**config.mk**
```make
export PLATFORM = asap7
export DESIGN_NAME = dp_ram_fifo_ctrl_flat
export DESIGN_NICKNAME = d
export VERILOG_FILES = /design/src/rtl/dp_ram_fifo_ctrl_pkg.sv /design/src/rtl/dp_ram_fifo_ctrl_if.sv /design/src/rtl/dp_ram_fifo_ctrl.sv /design/src/flat_wrapper.sv
export SDC_FILE = /design/constraint.sdc
export NUM_CORES = 1
export LEC_CHECK = 0
export BUFFER_PORTS_ARGS = -buffer_cell BUFx4_ASAP7_75t_R
export CORE_MARGIN = 1
export CORE_UTILIZATION = 30
export CORNER = TC
export CTS_CLUSTER_DIAMETER = 50
export DETAILED_ROUTE_END_ITERATION = 16
export SLEW_MARGIN = 40
export SYNTH_ARGS = -nofsm -noshare
export SYNTH_HDL_FRONTEND = slang
export SYNTH_SLANG_ARGS = --single-unit
```
**constraint.sdc**
```tcl
# times in ps, capacitances in fF
create_clock -name clk -period 350 [get_ports clk]
set_input_delay 52.5 -clock clk [delete_from_list [all_inputs] [get_ports clk]]
set_output_delay 52.5 -clock clk [all_outputs]
set_load 1 [all_outputs]
```
**src/rtl/dp_ram_fifo_ctrl_pkg.sv**
```systemverilog
// Shared sizing constants for the 16x8 RAM FIFO and its controller.
// The enum classifies the accepted request in a given cycle.
package dp_ram_fifo_ctrl_pkg;
    localparam int unsigned FIFO_AW    = 4;
    localparam int unsigned FIFO_DEPTH = 2 ** FIFO_AW;
    localparam int unsigned FIFO_CW    = FIFO_AW + 1;

    typedef enum logic [1:0] {
        OP_NONE = 2'b00,
        OP_PUSH = 2'b01,
        OP_POP  = 2'b10,
        OP_BOTH = 2'b11
    } op_e;
endpackage

```
**src/rtl/dp_ram_fifo_ctrl_if.sv**
```systemverilog
// Request, RAM-control and status bundle between the FIFO users and the controller.
// The master side is the producer/consumer; the slave side is dp_ram_fifo_ctrl.
interface dp_ram_fifo_ctrl_if
    import dp_ram_fifo_ctrl_pkg::*;
#(
    parameter int unsigned AW = FIFO_AW
);
    logic          push;
    logic          pop;
    logic          flush;
    logic          err_clr;
    logic          ram_wr_enb;
    logic          ram_rd_enb;
    logic [AW-1:0] ram_wr_addr;
    logic [AW-1:0] ram_rd_addr;
    logic          rd_valid;
    logic          full;
    logic          empty;
    logic          almost_full;
    logic          almost_empty;
    logic [AW:0]   count;
    logic          overflow;
    logic          underflow;

    modport master (
        output push, pop, flush, err_clr,
        input  ram_wr_enb, ram_rd_enb, ram_wr_addr, ram_rd_addr, rd_valid,
        input  full, empty, almost_full, almost_empty, count, overflow, underflow
    );

    modport slave (
        input  push, pop, flush, err_clr,
        output ram_wr_enb, ram_rd_enb, ram_wr_addr, ram_rd_addr, rd_valid,
        output full, empty, almost_full, almost_empty, count, overflow, underflow
    );
endinterface

```
**src/rtl/dp_ram_fifo_ctrl.sv**
```systemverilog
// FIFO controller that drives a dual-port RAM's enables and addresses.
// Flags come from registered pointers only; write/read enables are same-cycle.
module dp_ram_fifo_ctrl
    import dp_ram_fifo_ctrl_pkg::*;
#(
    parameter int unsigned ADDR_WIDTH = FIFO_AW,
    parameter int unsigned AF_LEVEL   = 14,
    parameter int unsigned AE_LEVEL   = 2
)(
    input logic                clk,
    input logic                rst,
    dp_ram_fifo_ctrl_if.slave  bus
);
    localparam int unsigned PW = ADDR_WIDTH + 1;

    logic [PW-1:0] wr_ptr_q, wr_ptr_d;
    logic [PW-1:0] rd_ptr_q, rd_ptr_d;
    logic [PW-1:0] count_q, count_d;
    logic          rd_valid_q, rd_valid_d;
    logic          overflow_q, overflow_d;
    logic          underflow_q, underflow_d;
    logic          full, empty, push_ok, pop_ok;
    op_e           op;

    always_comb begin
        full    = (wr_ptr_q[PW-1] != rd_ptr_q[PW-1]) &&
                  (wr_ptr_q[PW-2:0] == rd_ptr_q[PW-2:0]);
        empty   = (wr_ptr_q == rd_ptr_q);
        push_ok = bus.push & ~full & ~bus.flush;
        pop_ok  = bus.pop & ~empty & ~bus.flush;
        op      = op_e'({pop_ok, push_ok});
    end

    always_comb begin
        wr_ptr_d    = wr_ptr_q;
        rd_ptr_d    = rd_ptr_q;
        count_d     = count_q;
        rd_valid_d  = pop_ok;
        overflow_d  = (overflow_q & ~bus.err_clr) | (bus.push & full & ~bus.flush);
        underflow_d = (underflow_q & ~bus.err_clr) | (bus.pop & empty & ~bus.flush);
        // push_ok/pop_ok are already masked by flush, so flush only needs to zero state
        if (bus.flush) begin
            wr_ptr_d = '0;
            rd_ptr_d = '0;
            count_d  = '0;
        end else begin
            unique case (op)
                OP_PUSH: begin
                    wr_ptr_d = wr_ptr_q + PW'(1);
                    count_d  = count_q + PW'(1);
                end
                OP_POP: begin
                    rd_ptr_d = rd_ptr_q + PW'(1);
                    count_d  = count_q - PW'(1);
                end
                OP_BOTH: begin
                    wr_ptr_d = wr_ptr_q + PW'(1);
                    rd_ptr_d = rd_ptr_q + PW'(1);
                end
                default: ;
            endcase
        end
    end

    always_ff @(posedge clk or posedge rst) begin
        if (rst) begin
            wr_ptr_q    <= '0;
            rd_ptr_q    <= '0;
            count_q     <= '0;
            rd_valid_q  <= 1'b0;
            overflow_q  <= 1'b0;
            underflow_q <= 1'b0;
        end else begin
            wr_ptr_q    <= wr_ptr_d;
            rd_ptr_q    <= rd_ptr_d;
            count_q     <= count_d;
            rd_valid_q  <= rd_valid_d;
            overflow_q  <= overflow_d;
            underflow_q <= underflow_d;
        end
    end

    assign bus.ram_wr_enb   = push_ok;
    assign bus.ram_rd_enb   = pop_ok;
    assign bus.ram_wr_addr  = wr_ptr_q[PW-2:0];
    assign bus.ram_rd_addr  = rd_ptr_q[PW-2:0];
    assign bus.rd_valid     = rd_valid_q;
    assign bus.full         = full;
    assign bus.empty        = empty;
    assign bus.almost_full  = (count_q >= PW'(AF_LEVEL));
    assign bus.almost_empty = (count_q <= PW'(AE_LEVEL));
    assign bus.count        = count_q;
    assign bus.overflow     = overflow_q;
    assign bus.underflow    = underflow_q;
endmodule
```
**src/flat_wrapper.sv**
```systemverilog
// flat-port wrapper written by rule: the top's interface ports become plain ports
module dp_ram_fifo_ctrl_flat import dp_ram_fifo_ctrl_pkg::*;
#(
    parameter int unsigned ADDR_WIDTH = FIFO_AW,
    parameter int unsigned AF_LEVEL   = 14,
    parameter int unsigned AE_LEVEL   = 2
)
  (clk, rst, bus_push, bus_pop, bus_flush, bus_err_clr, bus_ram_wr_enb, bus_ram_rd_enb, bus_ram_wr_addr, bus_ram_rd_addr, bus_rd_valid, bus_full, bus_empty, bus_almost_full, bus_almost_empty, bus_count, bus_overflow, bus_underflow);
  dp_ram_fifo_ctrl_if bus_i ();
  input logic clk;
  input logic rst;
  input wire logic [$bits(bus_i.push)-1:0] bus_push;
  input wire logic [$bits(bus_i.pop)-1:0] bus_pop;
  input wire logic [$bits(bus_i.flush)-1:0] bus_flush;
  input wire logic [$bits(bus_i.err_clr)-1:0] bus_err_clr;
  output wire logic [$bits(bus_i.ram_wr_enb)-1:0] bus_ram_wr_enb;
  output wire logic [$bits(bus_i.ram_rd_enb)-1:0] bus_ram_rd_enb;
  output wire logic [$bits(bus_i.ram_wr_addr)-1:0] bus_ram_wr_addr;
  output wire logic [$bits(bus_i.ram_rd_addr)-1:0] bus_ram_rd_addr;
  output wire logic [$bits(bus_i.rd_valid)-1:0] bus_rd_valid;
  output wire logic [$bits(bus_i.full)-1:0] bus_full;
  output wire logic [$bits(bus_i.empty)-1:0] bus_empty;
  output wire logic [$bits(bus_i.almost_full)-1:0] bus_almost_full;
  output wire logic [$bits(bus_i.almost_empty)-1:0] bus_almost_empty;
  output wire logic [$bits(bus_i.count)-1:0] bus_count;
  output wire logic [$bits(bus_i.overflow)-1:0] bus_overflow;
  output wire logic [$bits(bus_i.underflow)-1:0] bus_underflow;
  assign bus_i.push = bus_push;
  assign bus_i.pop = bus_pop;
  assign bus_i.flush = bus_flush;
  assign bus_i.err_clr = bus_err_clr;
  assign bus_ram_wr_enb = bus_i.ram_wr_enb;
  assign bus_ram_rd_enb = bus_i.ram_rd_enb;
  assign bus_ram_wr_addr = bus_i.ram_wr_addr;
  assign bus_ram_rd_addr = bus_i.ram_rd_addr;
  assign bus_rd_valid = bus_i.rd_valid;
  assign bus_full = bus_i.full;
  assign bus_empty = bus_i.empty;
  assign bus_almost_full = bus_i.almost_full;
  assign bus_almost_empty = bus_i.almost_empty;
  assign bus_count = bus_i.count;
  assign bus_overflow = bus_i.overflow;
  assign bus_underflow = bus_i.underflow;
  dp_ram_fifo_ctrl #(.ADDR_WIDTH(ADDR_WIDTH), .AF_LEVEL(AF_LEVEL), .AE_LEVEL(AE_LEVEL)) u_core (.clk(clk), .rst(rst), .bus(bus_i));
endmodule
```
==> results.tsv, run 1 <==
stage	metric	value	unit
outcome	status	finished, violations left	
outcome	violated checks	setup timing	
critical_path	Setup crit end kind	register	
placed_design	GPL Wtd Cong	0.543	
power_and_ir_drop	LEAKAGE	0.0232	uW
route	post-route ant nets	0	
critical_path	crit path DAT	415	ps
route	DR iter-0 viols	14	
floorplan	Initial Util	31.3	%
route	final WL	365	um
floorplan	DIE AREA	96.6	um^2
route	routed length per placed instance	1.41	um
critical_path	CP dominant cell by count	FAx1	
clock_network	maximum clock path buffer count	2	
hold_path	Min-Delay Path Class	input pin to register	
clock_network	CTS root buffer	BUFx2	
critical_path	critical path cell sequence	XNOR2x2, AND4x1, OR3x1, AND2x4, INVx4, FAx1, FAx1, INVx1, AND5x1, AOI221x1, OAI21x1	
synthesis	Top FF cell, synth	DFFASRHQNx1	
critical_path	FF-to-FF Start	u_core.rd_ptr_q[0]	
synthesis	cell accounting for the most synthesized area	DFFASRHQNx1	
critical_path	crit start category	register	
critical_path	Worst setup endpoint	u_core.bus.count[3]	
floorplan	Die Width	9.83	um
synthesis	top cells by area, synth	DFFASRHQNx1 37%, XNOR2x2 7.8%, INVx1 6.2%	
timing	actual slew at the worst max-slew pin	158	ps
timing	final hold vios	0	
clock_network	worst skew pair latency	47	ps
global_route	global route overflow	0	
synthesis	Yosys Warn Count	1	
synthesis	FFs w/ async S/R, synth	100	%
clock_network	Clock Sinks	18	
critical_path	Worst EP required	380	ps
layout	Layout area overhead	39.2	%
timing	fin. max-slew vios	0	
power_and_ir_drop	cell area power density	7920	mW/mm^2
timing	min Tclk post-route	385	ps
critical_path	reg-to-reg critical path endpoint	u_core.bus.count[3]	
layout	fillers	311	
floorplan	core box area	58.8	um^2
clock_network	CTS buffer count	3	
global_route	total track usage	4.76	%
global_route	vias in the first global route	1348	
floorplan	number of I/O pins	28	
synthesis	synthesized area	18.4	um^2
timing	RSZ-0062 raised after global routing	true	
layout	share of layout cells above drive strength 1	42.4	%
route	DRC	0	
route	M2 wire length	137	um
power_and_ir_drop	Power Total	203	uW
timing	final worst slack	-34.9	ps
synthesis	top post-synthesis cells by count	26 x INVx1, 18 x DFFASRHQNx1, 12 x AND3x1	
floorplan	Row Count	28	
synthesis	flops & latches, synth	18	
placed_design	final HPWL from detailed placement	288	um
route	M3 wire length	185	um
critical_path	CP startpoint	u_core.rd_ptr_q[0]	
run	MaxCap Viol Count	0	
route	Vias	1387	
route	WL M4	27	um
global_route	first-pass GRT wire length	600	um
timing	Max Freq	2600	MHz
layout	n_diodes	0	
clock_network	CTS clk-pin slew, worst paths	33	ps
placed_design	Placed Cells	247	
timing	# setup viols final	4	
synthesis	count leader, synth	INVx1	
synthesis	sequential area share after synthesis	37.1	%
critical_path	crit path max fanout	3	
clock_network	CTS tree	done	
route	Pre-antenna DRT Iters	3	
critical_path	slowest stage delay, CP	76	ps
synthesis	post-synth top area share	37.1	%
critical_path	Crit Path Category	register to register	
layout	Finished Layout Cells	259	
critical_path	FF-to-FF path depth	11	
layout	fin nets	212	
synthesis	Cell variety after synth	31	
placed_design	port bufs	27	
floorplan	Die Ht	9.83	um
route	drt via density	5.36	
critical_path	CP max-delay cell	DFFASRHQNx1	
synthesis	Mean Syn Cell Area	0.134	um^2
clock_network	CTS H-tree depth	1	
synthesis	Syn Inst Count	137	
timing	period utilization	110	%
timing	skew final	4.20	ps
timing	Max-slew headroom	50.6	%
critical_path	flop2flop setup slack	-35	ps
global_route	largest net degree at the start of global routing	20	
power_and_ir_drop	Worst VDD drop	1.63	mV
## per-layer routing
layer  vias up  global-route usage, %  share of wire (%)
M2         758                   9.57                 38
M6           0                      0                  0
M7           -                      0                  0
M3          57                   10.0                 51
M5           0                   1.39                3.8
M4          21                   2.16                7.4
M1         551                      -                  -
## report_power, final
group	leakage, uW	switching (uW)	internal [uW]	total [uW]
sequential	0.00266	8.90	49.4	58.3
combinational	0.0201	43.2	62.9	106
clock	0.000443	20.0	18.4	38.4
total	0.0232	72.1	131	203
## cell usage in the layout, fill, tap and decap left out, drive strengths merged, types with 3 or more instances in the layout
cell type  count
AND3          12
NOR2           4
OR3            7
NAND2          4
DFFASRHQN     18
XNOR2         10
XOR2           5
OR2            4
OR5            3
TIEHI         18
AND5           4
BUF           60
OAI21          3
AO21           5
INV           27
AND2           4
## worst min path at each step
stage | start | endpoint | cells past startpoint
final | bus_err_clr | u_core.bus.overflow | 3
after global routing | bus_err_clr | u_core.bus.overflow | 3
after CTS | bus_err_clr | u_core.bus.overflow | 3
after detailed placement | u_core.bus.count[1] | u_core.bus.count[1] | 1
after global placement | u_core.bus.count[1] | u_core.bus.count[1] | 1
after floorplan | bus_flush | u_core.wr_ptr_q[2] | 1
## worst max-delay path, delay by kind of cell, from the launching register on
family | cells | cell delay [ps]
AOI/OAI and AO/OA | 2 | 30
xor gates and xnor gates | 1 | 37
adders and majority gates | 2 | 72
buffers and inverters | 2 | 27
DFF | 1 | 76
and+or+nand+nor | 4 | 124
## state kept, by name (all words and copies together), names as in the netlist
register,cells
u_core.wr_ptr_q,5
u_core.bus.overflow,1
u_core.bus.count,5
u_core.rd_ptr_q,5
u_core.bus.rd_valid,1
u_core.bus.underflow,1
## metrics by stage
step	utilization, %	cell area [um^2]	setup WS (ps)	TNS [ps]	hold WS, ps
after floorplan	-	19.2	-40.2	-72.4	49.4
after global placement	41.7	24.5	-29.5	-48.0	64.8
after detailed placement	41.7	24.5	-31.7	-53.2	66.8
after CTS	43.1	25.3	-34.9	-65.9	30.0
after global routing	43.6	25.6	-52.3	-118	29.1
final	43.6	25.6	-34.9	-70.0	31.3
## final cells by class
cell class              count  area (um^2)  area share, %
inverters                  27         1.22           4.78
multi-input cells          80         9.45           36.9
repair buffers             56         5.31           20.7
flip-flops and latches     18         6.82           26.6
well taps                  56         1.63           6.37
clock buffers               4        0.394           1.54
tie cells                  18        0.787           3.07
## repair_timing
action,CTS,global route
endpoints found under the setup margin,4,4
gates resized for setup,0,1
setup buffers,5,3
pin swaps,8,2
endpoints found under the hold margin,0,0
hold buffers,0,0
## logic make-up (layout without fill, tap and decap cells)
group	after synthesis	after routing	synth area share, %
flip-flops	18	18	37.1
buffers and inverters	38	87	11.3
AO/OA/AOI/OAI	15	15	9.67
adder cells (fa/ha/maj)	2	2	2.22
XOR/XNOR	15	15	13.2
AND/OR/NAND/NOR	48	48	26.3
other	1	18	0.238
No activity file was read; power rests on OpenSTA's default activity.
==> inputs of run 2 (changes only) <==
==> constraint.sdc (replaced) <==
# times in ps, capacitances in fF
create_clock -name clk -period 350 [get_ports clk]
set_input_delay 105 -clock clk [delete_from_list [all_inputs] [get_ports clk]]
set_output_delay 105 -clock clk [all_outputs]
set_load 1 [all_outputs]
==> run 2 against run 1 <==
Compared with the run above: the flow still finishes with violations (setup timing); routed wire length fell by 1.4%; die area unchanged; setup slack gained 3.1 ps; sequential power about the same; combinational power hardly changed; register-to-register slack improved by 3 ps; global-route usage up 0.11 points; clock power about the same; power rose by 1.5%; cell count rose by 1.9%; clock skew up 1.0 ps; count of clock-buffer cells in the layout did not move.
==> results.tsv, run 2 (same netlist as run 1, synthesis figures left out) <==
stage	metric	value	unit
route	Pre-antenna DRT Iters	2	
timing	Hold WS	61.6	ps
timing	min Tclk post-route	382	ps
route	Vias	1397	
floorplan	Die Ht	9.83	um
critical_path	crit path max fanout	3	
critical_path	CP dominant cell by count	FAx1	
global_route	first-pass GRT wire length	605	um
timing	final setup TNS	-135	ps
layout	n_diodes	0	
critical_path	CP max-delay cell	DFFASRHQNx1	
critical_path	Crit path max-delay family	simple AND/OR/NAND/NOR gates	
timing	period utilization	109	%
global_route	vias in the first global route	1417	
route	DR iter-0 viols	11	
timing	skew final	5.20	ps
timing	RSZ-0062 raised after global routing	true	
clock_network	CTS H-tree depth	1	
critical_path	flop2flop setup slack	-32	ps
hold_path	Min-Delay Path Class	register to register	
timing	final hold vios	0	
route	routed length per placed instance	1.36	um
layout	Layout area overhead	42.8	%
critical_path	crit path DAT	416	ps
outcome	violated checks	setup timing	
run	MaxCap Viol Count	0	
layout	share of layout cells above drive strength 1	44.7	%
route	DRC	0	
timing	Max-slew headroom	49.7	%
power_and_ir_drop	cell area power density	7840	mW/mm^2
critical_path	slowest stage delay, CP	78	ps
clock_network	CTS tree	done	
critical_path	Worst EP required	384	ps
layout	fillers	318	
placed_design	GPL Wtd Cong	0.567	
placed_design	port bufs	27	
route	drt via density	5.29	
global_route	total track usage	4.87	%
global_route	global route overflow	0	
critical_path	Crit Path Category	register to register	
layout	commonest cells after routing, fill and taps aside	33 x BUFx3, 24 x INVx1, 23 x BUFx4	
floorplan	Die Width	9.83	um
timing	# setup viols final	7	
critical_path	Setup crit end kind	register	
clock_network	CTS root buffer	BUFx2	
floorplan	Row Count	28	
timing	fin. max-slew vios	0	
layout	final core utilization	44.7	%
timing	final worst slack	-31.8	ps
power_and_ir_drop	Worst VDD drop	1.97	mV
floorplan	DIE AREA	96.6	um^2
placed_design	final HPWL from detailed placement	289	um
timing	Max Freq	2620	MHz
clock_network	maximum clock path buffer count	2	
critical_path	critical path cell sequence	XNOR2x2, AND4x1, OR3x1, AND2x4, INVx4, FAx1, FAx1, INVx1, AND5x1, AOI221x1, OAI21x1	
route	final WL	360	um
route	post-route ant nets	0	
timing	actual slew at the worst max-slew pin	161	ps
floorplan	Initial Util	31.3	%
clock_network	worst skew pair latency	47	ps
critical_path	buffers and inverters on the worst path	2	
power_and_ir_drop	LEAKAGE	0.0246	uW
layout	commonest non-fill, non-tap cell in the layout	BUFx3	
outcome	status	finished, violations left	
clock_network	CTS clk-pin slew, worst paths	36	ps
clock_network	CTS buffer count	3	
critical_path	crit start category	register	
floorplan	core box area	58.8	um^2
floorplan	number of I/O pins	28	
global_route	largest net degree at the start of global routing	20	
clock_network	Clock Sinks	18	
layout	fin nets	217	
==> run 2: final timing paths <==
kind | startpoint | depth (start not counted) | to
max | u_core.wr_ptr_q[0] | 11 | u_core.bus.count[3]
min | u_core.bus.count[1] | 1 | u_core.bus.count[1]
max reg2reg | u_core.wr_ptr_q[0] | 11 | u_core.bus.count[3]
min reg2reg | u_core.bus.count[1] | 1 | u_core.bus.count[1]
max in group asynchronous | rst | 2 | u_core.rd_ptr_q[0]
min in group asynchronous | rst | 2 | u_core.bus.count[2]
==> run 2: where the power goes <==
group	internal, uW	total (uW)	switching, uW	leakage (uW)
clock	18.4	38.6	20.2	0.000443
sequential	49.4	58.1	8.69	0.00266
combinational	65.5	109	43.6	0.0215
total	133	206	72.5	0.0246
==> run 2: repair_timing <==
item,in CTS,in global routing
setup buffers,6,3
setup endpoints to repair,7,7
gates cloned,0,0
hold buffers,0,0
resized for setup,8,1
pin swaps,12,2
==> run 2: final cells by class <==
type / instances / area [um^2] / area share [%]
sequential: 18 / 6.82 / 26.0
multi-input combinational: 80 / 9.45 / 36.0
tie: 18 / 0.787 / 3.00
clock buffer: 4 / 0.394 / 1.50
inverter: 27 / 1.25 / 4.77
tap: 56 / 1.63 / 6.22
timing repair buffer: 61 / 5.93 / 22.6
==> run 2: per-layer routing <==
metal / routed length [um] / vias up / share of wire [%] / track usage, %
M2: 126 / 745 / 35 / 9.34
M1: - / 561 / - / -
M7: 0 / - / 0 / 0
M5: 14 / 0 / 3.9 / 1.78
M4: 27 / 21 / 7.5 / 1.96
M6: 0 / 0 / 0 / 0
M3: 191 / 70 / 53 / 10.6
==> run 2: metrics by stage <==
step                cells  power (uW)  setup slack (ps)  area, um^2
CTS                   262         202             -32.2        26.0
detailed placement    252         163             -48.6        24.9
global route          264         214             -44.4        26.3
global placement      252         163             -43.5        24.9
floorplan             154         123             -40.2        19.2
finish                264         206             -31.8        26.3
